**config.mk**
```make
export PLATFORM = ihp-sg13g2
export DESIGN_NAME = etr_conditioner
export DESIGN_NICKNAME = d
export VERILOG_FILES = /design/src/rtl/gpt_pkg.sv /design/src/rtl/gpt_sync.sv /design/src/rtl/etr_conditioner.sv
export SDC_FILE = /design/constraint.sdc
export NUM_CORES = 1
export LEC_CHECK = 0
export BUFFER_PORTS_ARGS = -buffer_cell sg13g2_buf_2
export CORE_AREA = 18 18 81 84
export CTS_CLUSTER_DIAMETER = 60
export DETAILED_ROUTE_END_ITERATION = 7
export DIE_AREA = 0 0 99 102
export SLEW_MARGIN = 10
export SYNTH_ARGS = -nofsm -noshare
export SYNTH_HDL_FRONTEND = slang
export SYNTH_SLANG_ARGS = --single-unit
```
**constraint.sdc**
```tcl
create_clock -name clk_i -period 2.6 [get_ports clk_i]
set_clock_uncertainty 0.15 [all_clocks]
set_input_delay 0.52 -clock clk_i [delete_from_list [all_inputs] [get_ports clk_i]]
set_output_delay 0.52 -clock clk_i [all_outputs]
set_load 0.02 [all_outputs]
```
**src/rtl/gpt_pkg.sv**
```systemverilog
// Shared types and defaults for the general-purpose timer input front ends.
package gpt_pkg;

   localparam int ETR_SYNC_STAGES_DEF = 2;
   localparam int GPT_PSC_W           = 2;
   localparam int GPT_FLT_W           = 4;

   typedef logic [GPT_PSC_W-1:0] etps_t;
   typedef logic [GPT_FLT_W-1:0] etf_t;

endpackage

```
**src/rtl/gpt_sync.sv**
```systemverilog
// Multi-flop async-reset bit synchroniser for timer input pins.
module gpt_sync #(
   parameter int STAGES = 2
) (
   input  logic clk,
   input  logic aresetn,
   input  logic d,
   output logic q
);

   logic [STAGES-1:0] chain;

   always_ff @(posedge clk or negedge aresetn) begin
      if (!aresetn) begin
         chain <= '0;
      end else begin
         chain <= {chain[STAGES-2:0], d};
      end
   end

   assign q = chain[STAGES-1];

endmodule

```
**src/rtl/etr_conditioner.sv**
```systemverilog
// External trigger front end: synchronise, polarity, glitch filter, edge detect,
// then divide qualified edges by 2^etps_i into one-clock trigger pulses.
module etr_conditioner
   import gpt_pkg::*;
#(
   parameter int SYNC_STAGES = ETR_SYNC_STAGES_DEF,
   parameter int PSC_W       = GPT_PSC_W,
   parameter int FLT_W       = GPT_FLT_W
) (
   input  logic             clk_i,
   input  logic             aresetn_i,
   input  logic             en_i,
   input  logic             etr_i,
   input  logic             etp_i,
   input  logic             bedge_i,
   input  logic [FLT_W-1:0] etf_i,
   input  logic [PSC_W-1:0] etps_i,
   output logic             etrf_o,
   output logic             trig_o
);

   localparam int CNT_W = (1 << PSC_W) - 1;

   logic             sync_q;
   logic             pol;
   logic [FLT_W-1:0] flt_cnt;
   logic             etrf_d;
   logic             rise;
   logic             fall;
   logic             qual_edge;
   logic [CNT_W-1:0] cnt;
   logic [CNT_W-1:0] div_max;
   logic [PSC_W-1:0] etps_q;

   gpt_sync #(.STAGES(SYNC_STAGES)) u_sync (
      .clk     (clk_i),
      .aresetn (aresetn_i),
      .d       (etr_i),
      .q       (sync_q)
   );

   assign pol = sync_q ^ etp_i;

   // >= rather than == so a run already past a freshly lowered etf_i still toggles.
   always_ff @(posedge clk_i or negedge aresetn_i) begin
      if (!aresetn_i) begin
         flt_cnt <= '0;
         etrf_o  <= 1'b0;
      end else if (pol == etrf_o) begin
         flt_cnt <= '0;
      end else if (flt_cnt >= etf_i) begin
         flt_cnt <= '0;
         etrf_o  <= ~etrf_o;
      end else begin
         flt_cnt <= flt_cnt + 1'b1;
      end
   end

   always_ff @(posedge clk_i or negedge aresetn_i) begin
      if (!aresetn_i) etrf_d <= 1'b0;
      else            etrf_d <= etrf_o;
   end

   assign rise      = etrf_o & ~etrf_d;
   assign fall      = ~etrf_o & etrf_d;
   assign qual_edge = rise | (bedge_i & fall);

   // Wraps to all-ones for the largest ratio, which is exactly the terminal count.
   assign div_max = (CNT_W'(1) << etps_i) - CNT_W'(1);

   always_ff @(posedge clk_i or negedge aresetn_i) begin
      if (!aresetn_i) begin
         cnt    <= '0;
         trig_o <= 1'b0;
         etps_q <= '0;
      end else begin
         etps_q <= etps_i;
         if (!en_i || (etps_i != etps_q)) begin
            cnt    <= '0;
            trig_o <= 1'b0;
         end else if (qual_edge) begin
            if (cnt == div_max) begin
               cnt    <= '0;
               trig_o <= 1'b1;
            end else begin
               cnt    <= cnt + 1'b1;
               trig_o <= 1'b0;
            end
         end else begin
            trig_o <= 1'b0;
         end
      end
   end

endmodule

```
==> impl_metrics.ini, run 1 <==
[final_layout]
antennaDiodeCount = 0
fin_nets = 97
synthToLayoutAreaGrowth_pct = 12.3
final-instance-count-excl-fill = 83
drive_above_1_share_pct = 20.5

[routing]
wl_metal3_um = 880
route.metal4.wl_um = 42
drtIter0Drc = 70
wirelength_um = 1830
final_antenna_net_count = 0
via_per_inst = 6.24
remaining_drc_errors = 0
via_count = 518
drt_pre_antenna_iters = 4
wl_per_cell_um = 22.0
wl_metal2_um = 902

[worst_setup_path]
crit_type = reg2out
required_ps = 1930
end_kind = primary output
cp_max_fo = 6
cp-start-kind = flop
r2r-start = etrf_o
crit_chain = buf_2
timing.critical_path.buf_inv = 1
timing.critical_path.slowest_cell_delay_ps = 260
cp_top_family = flip-flops
reg2regPathDepth = 4
slowest_stage = dfrbpq_1
worst-endpoint-arrival_ps = 570
r2r_setup_slack_ps = 1490
timing.rr.end = cnt[0]

[cts]
cts_setup_buffers = 0
holdBufCountCts = 0
cts_tree = built
worstSkewPairLatency_ps = 170
cts_sinks = 14
path_clk_slew_ps = 70
cts-buffers-inserted = 3
cts_buffer_depth = 2
cts_resized = 0
ctsRootBufferMaster = buf_2
h-tree-depth = 1

[timing]
fin_tns_setup_ps = 0
period_minus_slack_ps = 1240
finalSetupViolations = 0
tightestPinTransition_ps = 219
slew_viol_final = 0
worst_slack_ps = 1360
rsz0062_at_grt = no
slew_headroom_pct = 91.3
drv_fanout = 0
fin_crit_sh_pct = 47.6
finalHoldViolations = 0
fmax_ghz = 0.809

[hold_path]
worstHoldPathType = reg2reg
worstHoldStart = u_sync.chain[0]
hold_end = u_sync.chain[1]
min_delay_path_depth = 0

[placement]
dp.cells = 80
hpwl_um = 1470
gp_congestion = 0.483
port_buffers = 13
dp_slack_ps = 1180

[floorplan]
n_tap_cell = 0
die-width_um = 99
num_rows = 17
pin_count = 14
die_h_um = 102
die_area_um2 = 10100
start_util_pct = 30.9
core_um2 = 4010

[logic_synthesis]
ys_seq_elements = 14
ys_top_cells_by_area = dfrbpq_1 55%, xnor2_1 7.0%, a21oi_1 4.4%
seq_area_frac_synth_pct = 55.4
netlist_top_cells_count = 14 x dfrbpq_1, 6 x a21oi_1, 6 x xnor2_1
syn_inst = 66
yosys_most_used_dff = dfrbpq_1
synthesis.area_um2 = 1240
ys_warn_count = 1
syn_nets = 78
yosysMostFrequentCell = dfrbpq_1
netlist.area_leader.share_pct = 55.4
ys_types = 20
synth_top_area_cell = dfrbpq_1
syn_avg_cell_area_um2 = 18.7

[flow_run]
cap_violations = 0

[grt]
grt.overflow.total = 0
grt_max_degree = 9
grt_pass1_vias = 526
grt_pass1_wl_um = 3100
antenna_found_initial = 0
grtUsageTotal_pct = 2.83

[pwr]
p_leak_uw = 0.168
powerDensity_nw_per_um2 = 376
ir_worst_vdd_v = 0.00270

[run_status]
status = complete, no violations
worst max path at each step:
stage / from / end / slack (ps) / depth (start not counted)
final: etrf_o / etrf_o / 1360 / 1
after global routing: etps_i[1] / trig_o / 1290 / 4
after CTS: etrf_o / etrf_o / 1330 / 1
after detailed placement: etf_i[0] / flt_cnt[0] / 1180 / 5
after global placement: bedge_i / cnt[0] / 1210 / 5
after floorplan: bedge_i / cnt[1] / 1330 / 4
cell families (layout without fill, tap and decap cells):
group / count (synthesis) / in the layout / share of synthesized area, %
AO/OA/AOI/OAI: 14 / 14 / 11.7
XOR/XNOR: 8 / 8 / 9.38
buffers and inverters: 4 / 21 / 1.76
flip-flops: 14 / 14 / 55.4
multiplexers: 2 / 2 / 2.93
AND/OR/NAND/NOR: 24 / 24 / 18.8
final cells by class:
cell class | instances | area [um^2]
clock buffers | 3 | 27.2
fillers | 265 | 2620
inverters | 4 | 21.8
multi-input cells | 48 | 530
flip-flops and latches | 14 | 686
repair buffers | 14 | 125
per-layer routing:
layer	up-vias	global-route usage [%]	share of wire (%)
Metal5	-	0	0
Metal4	0	0	2.3
Metal3	9	4.91	48
Metal2	230	6.54	49
Metal1	279	-	-
report_power, final:
| part | switching [uW] | total (uW) | internal [uW] |
|---|---|---|---|
| clock network | 39.9 | 63.2 | 23.2 |
| logic | 49.9 | 102 | 52.4 |
| registers | 23.0 | 358 | 335 |
| total | 113 | 523 | 410 |
placed cells by master (no fill, tap or decap):
master	instances
a21oi_1	6
a221oi_1	3
a22oi_1	1
and2_1	4
and3_1	1
buf_1	1
buf_2	16
dfrbpq_1	14
inv_1	4
mux2_1	2
nand2_1	4
nand2b_1	2
nand3_1	3
nand3b_1	1
nor2b_1	4
nor3_1	1
nor4_1	2
o21ai_1	4
or3_2	1
or4_1	1
xnor2_1	6
xor2_1	2
sequential cells by signal, indices dropped and copies added, names as in the netlist:
signal        flops
trig_o            1
etrf_o            1
flt_cnt           4
u_sync.chain      2
etrf_d            1
etps_q            2
cnt               3
through the flow:
step | hold WS, ps | power, uW | util (%) | cell area (um^2)
after detailed placement | 36.9 | 466 | 34.0 | 1360
final | 54.9 | 523 | 34.7 | 1390
after global placement | 34.6 | 463 | 34.0 | 1360
after CTS | 56.9 | 526 | 34.7 | 1390
after floorplan | 33.6 | 432 | - | 1240
after global routing | 65.3 | 547 | 34.7 | 1390
Note: power is estimated with default switching activity, not from simulation.
==> run 2, diff against run 1 <==
ABC_AREA = 1   (was not set)
clock period = 1.15 ns   (was 2.6 ns; I/O delays follow)
==> impl_metrics.ini, run 2 <==
[run_status]
status = complete, no violations

[pwr]
combPwrFrac_pct = 18.1
ir_worst_vdd_v = 0.00313
switching_share_pct = 22.4
clockPowerShare_pct = 12.8
p_sw_uw = 258
seqPwrFrac_pct = 69.1
internal_power_uw = 895
p_leak_uw = 0.162
powerDensity_nw_per_um2 = 782
fin_total_pwr_uw = 1150

[cts]
worstSkewPairLatency_ps = 170
path_clk_slew_ps = 80
ctsRootBufferMaster = buf_2
cts_setup_buffers = 0
cts-buffers-inserted = 3
cts_resized = 0
cts_buffer_depth = 2
holdBufCountCts = 1
cts_sinks = 14
cts_tree = built
h-tree-depth = 1

[worst_setup_path]
r2r_setup_slack_ps = 150
cp_max_fo = 7
cp-start-kind = flop
timing.rr.end = cnt[2]
worst-endpoint-arrival_ps = 920
crit_type = reg2reg
required_ps = 1070
reg2regPathDepth = 5
end_kind = flop
r2r-start = cnt[0]

[final_layout]
fin_nets = 116
nFillCells = 273
drive_above_1_share_pct = 23.5
reg_top3 = flt_cnt (4), cnt (3)
max_flop_register = flt_cnt
largest_reg_flops = 4
final_common_cell = nand2_1
synthToLayoutAreaGrowth_pct = 16.0
fin_area_um2 = 1480
antennaDiodeCount = 0
layout_common_cells = 20 x nand2_1, 17 x buf_2, 14 x dfrbpq_1

[timing]
finalSetupViolations = 0
slew_headroom_pct = 93.3
drv_fanout = 0
slew_viol_final = 0
fin_crit_sh_pct = 87.3
finalHoldViolations = 0
tightestPinTransition_ps = 169
fmax_ghz = 0.996
fin_tns_setup_ps = 0
period_minus_slack_ps = 1000
rsz0062_at_grt = no

[flow_run]
cap_violations = 0

[floorplan]
pin_count = 14
core_um2 = 4010
die_h_um = 102
start_util_pct = 31.7
num_rows = 17
n_tap_cell = 0
die-width_um = 99
die_area_um2 = 10100

[grt]
grtUsagemetal4_pct = 0
antenna_found_initial = 0
grt_busiest_layer = Metal2
grt_pass1_wl_um = 3050
grt_pass1_vias = 530
grtUsageTotal_pct = 2.74
grt_use_metal3_pct = 3.75
grt_use_metal2_pct = 7.62
grt_max_degree = 9
grt.overflow.total = 0

[logic_synthesis]
ys_types = 15
ys_warn_count = 1
seq_area_frac_synth_pct = 53.9
yosysMostFrequentCell = nand2_1
ys_seq_elements = 14
syn_nets = 94
syn_avg_cell_area_um2 = 15.5
synthesis.area_um2 = 1270
ys_top_cells_by_area = dfrbpq_1 54%, nand2_1 11%, xnor2_1 4.6%
yosys_most_used_dff = dfrbpq_1
netlist.area_leader.share_pct = 53.9
syn_inst = 82
netlist_top_cells_count = 20 x nand2_1, 14 x dfrbpq_1, 8 x inv_1
synth_top_area_cell = dfrbpq_1

[hold_path]
worstHoldStart = u_sync.chain[0]
hold_end = u_sync.chain[1]
min_delay_path_depth = 0
worstHoldPathType = reg2reg

[routing]
wl_metal3_um = 696
wl_metal2_um = 1160
route.metal4.wl_um = 5
wirelength_um = 1860
drt_pre_antenna_iters = 4
wl_per_cell_um = 18.2
via_count = 542
final_antenna_net_count = 0
drtIter0Drc = 18
via_per_inst = 5.31
remaining_drc_errors = 0

[placement]
port_buffers = 13
hpwl_um = 1480
gp_congestion = 0.451
dpl_cell_area_um2 = 1400
-- run 2: final cells by class --
class	count	area (um^2)	share of cell area, %
repair buffers	17	176	11.9
clock buffers	3	27.2	1.85
inverters	12	72.6	4.92
flip-flops and latches	14	686	46.5
multi-input cells	56	513	34.8
-- run 2: per-stage QoR --
step,hold slack [ps],instances,utilization (%),worst slack (ps)
global route,65.3,102,36.8,53.9
global placement,34.6,96,34.9,125
finish,55.7,102,36.8,146
floorplan,33.6,82,-,246
detailed placement,36.6,96,34.9,94.8
CTS,3.53,100,36.0,152
-- run 2: cells by family after synthesis --
group                     after synthesis  synth area share (%)
buffers and inverters                  12                  5.71
DFF                                    14                  53.9
xor gates and xnor gates                7                  7.99
and+or+nand+nor                        45                  29.5
AOI/OAI and AO/OA                       4                  2.85
-- run 2: routing by layer --
metal / up-vias / share of wire, %
Metal1: 314 / -
Metal2: 226 / 62
Metal3: 2 / 37
Metal4: 0 / 0.27
Metal5: - / 0
-- run 2: how the worst max path moves through the flow --
stage                     slack [ps]     end       from
final                            150  cnt[2]     cnt[0]
after global routing              50  trig_o     cnt[0]
after CTS                        150  cnt[2]     cnt[0]
after detailed placement          90  cnt[2]  etps_i[0]
after global placement           130  cnt[2]  etps_i[0]
after floorplan                  250  cnt[0]  etps_i[0]
-- run 2: critical path, cell delays in order, from the launching register on --
cell and delay (ps):
dfrbpq_1 280, nand3_1 110, nand2_1 60, nand3_1 170, nand4_1 80, nand2_1 50
-- run 2: power by group through the flow --
stage | combinational (uW) | sequential [uW] | clock, uW
floorplan | 134 | 813 | 0
global placement | 197 | 812 | 0
detailed placement | 203 | 814 | 0
CTS | 207 | 799 | 150
global route | 236 | 805 | 167
finish | 209 | 797 | 147
==> run 3, diff against run 2 <==
BUFFER_PORTS_ARGS = not set   (was -buffer_cell sg13g2_buf_2)
CORE_AREA = 24 24 87 90   (was 18 18 81 84)
DIE_AREA = 0 0 111 114   (was 0 0 99 102)
DONT_BUFFER_PORTS = 1   (was not set)
==> impl_metrics.ini, run 3 (synthesis results as in run 2) <==
[run_status]
status = complete, no violations

[worst_setup_path]
cp-start-kind = flop
required_ps = 1060
crit_type = reg2reg
cp_common_cell = nand2_1
crit_chain = inv_1 > nand2_1 > nand3_1 > nor2_2 > inv_2 > nor2_2 > nand2_1 > nand2_1
timing.critical_path.slowest_cell_delay_ps = 220
cp_max_fo = 4
r2r_setup_slack_ps = 160
slowest_stage = dfrbpq_1
reg2regPathDepth = 8
critical_path.startpoint = etps_q[0]
end_kind = flop
r2r-start = etps_q[0]
worst-endpoint-arrival_ps = 900
timing.rr.end = cnt[1]
crit_path_end = cnt[1]

[routing]
final_antenna_net_count = 0
via_count = 530
remaining_drc_errors = 0
wirelength_um = 1970
wl_per_cell_um = 21.1
via_per_inst = 5.70
drt_pre_antenna_iters = 4
drtIter0Drc = 15

[placement]
port_buffers = 0
hpwl_um = 1460
gp_congestion = 0.478

[timing]
rsz0062_at_grt = no
finalHoldViolations = 0
slew_headroom_pct = 93.1
slew_viol_final = 0
finalSetupViolations = 0
tightestPinTransition_ps = 173
drv_fanout = 0
period_minus_slack_ps = 993
fin_crit_sh_pct = 86.3
fmax_ghz = 1.01
fin_tns_setup_ps = 0

[final_layout]
nFillCells = 243
layout_common_cells = 20 x nand2_1, 14 x dfrbpq_1, 8 x inv_1
seq_area_um2 = 686
fin_nets = 107
reg_top3 = flt_cnt (4), cnt (3)
max_flop_register = flt_cnt
antennaDiodeCount = 0
largest_reg_flops = 4
synthToLayoutAreaGrowth_pct = 11.7
multi_input_area_um2 = 513
final_common_cell = nand2_1
drive_above_1_share_pct = 10.8

[cts]
ctsRootBufferMaster = buf_2
path_clk_slew_ps = 70
cts_resized = 0
cts_sinks = 14
cts-buffers-inserted = 3
cts_buffer_depth = 2
cts_tree = built
worstSkewPairLatency_ps = 170
h-tree-depth = 1

[hold_path]
worstHoldStart = u_sync.chain[0]
worstHoldPathType = reg2reg

[floorplan]
core_um2 = 3800
die_area_um2 = 12700
die_h_um = 114
n_tap_cell = 0
start_util_pct = 33.4
pin_count = 14
die-width_um = 111
num_rows = 16

[pwr]
p_leak_uw = 0.155
fin_total_pwr_uw = 1140
ir_worst_vdd_v = 0.00506
powerDensity_nw_per_um2 = 805

[grt]
grt_max_degree = 8
grt_pass1_wl_um = 3100
grt_pass1_vias = 533
antenna_found_initial = 0
grt.overflow.total = 0
grtUsageTotal_pct = 2.25

[flow_run]
cap_violations = 0
[run 3: cell count changes in the layout (fill, tap and decap cells not counted), sizes merged]
cell,before,now
dlygate4sd3,3,7
buf,17,4
[run 3: worst min path at each step]
stage                      endpoint  cells after the start
global placement    u_sync.chain[1]                      0
CTS                 u_sync.chain[1]                      0
floorplan           u_sync.chain[1]                      0
global route        u_sync.chain[1]                      0
detailed placement  u_sync.chain[1]                      0
finish              u_sync.chain[1]                      0
[run 3: metrics by stage]
stage	setup WS, ps	cells	util, %	area [um^2]	hold slack (ps)
after global placement	204	83	33.6	1280	34.2
after floorplan	246	82	-	1270	33.6
after global routing	83.0	93	37.4	1420	60.1
after detailed placement	182	83	33.6	1280	34.5
final	157	93	37.4	1420	54.5
after CTS	178	93	37.4	1420	55.6
[run 3: what timing repair did]
| action | in CTS | in global routing |
|---|---|---|
| hold buffers | 7 | 0 |
| hold endpoints to repair | 7 | 0 |
| setup buffers | 0 | 0 |
[run 3: layout make-up]
type	instances	area share [%]
Inverter	12	5.11
Clock buffer	3	1.92
Multi-Input combinational cell	56	36.1
Timing Repair Buffer	8	8.56
Sequential cell	14	48.3
[run 3: where the power goes]
| group | internal (uW) | switching [uW] |
|---|---|---|
| Sequential | 753 | 42.3 |
| Combinational | 83.3 | 120 |
| Clock | 52.6 | 93.0 |
[run 3: per-layer routing]
metal   routed length (um)  vias up  global-route usage, %
Metal2                1140      224                   6.21
Metal1                   -      294                      -
Metal5                   0        -                      0
Metal3                 774       12                   3.21
Metal4                  52        0                      0
[run 3: critical path, delay by kind of cell (launching register included)]
kind          cells  cell delay [ps]
simple gates      6              410
buf+inv           2              100
flops             1              220
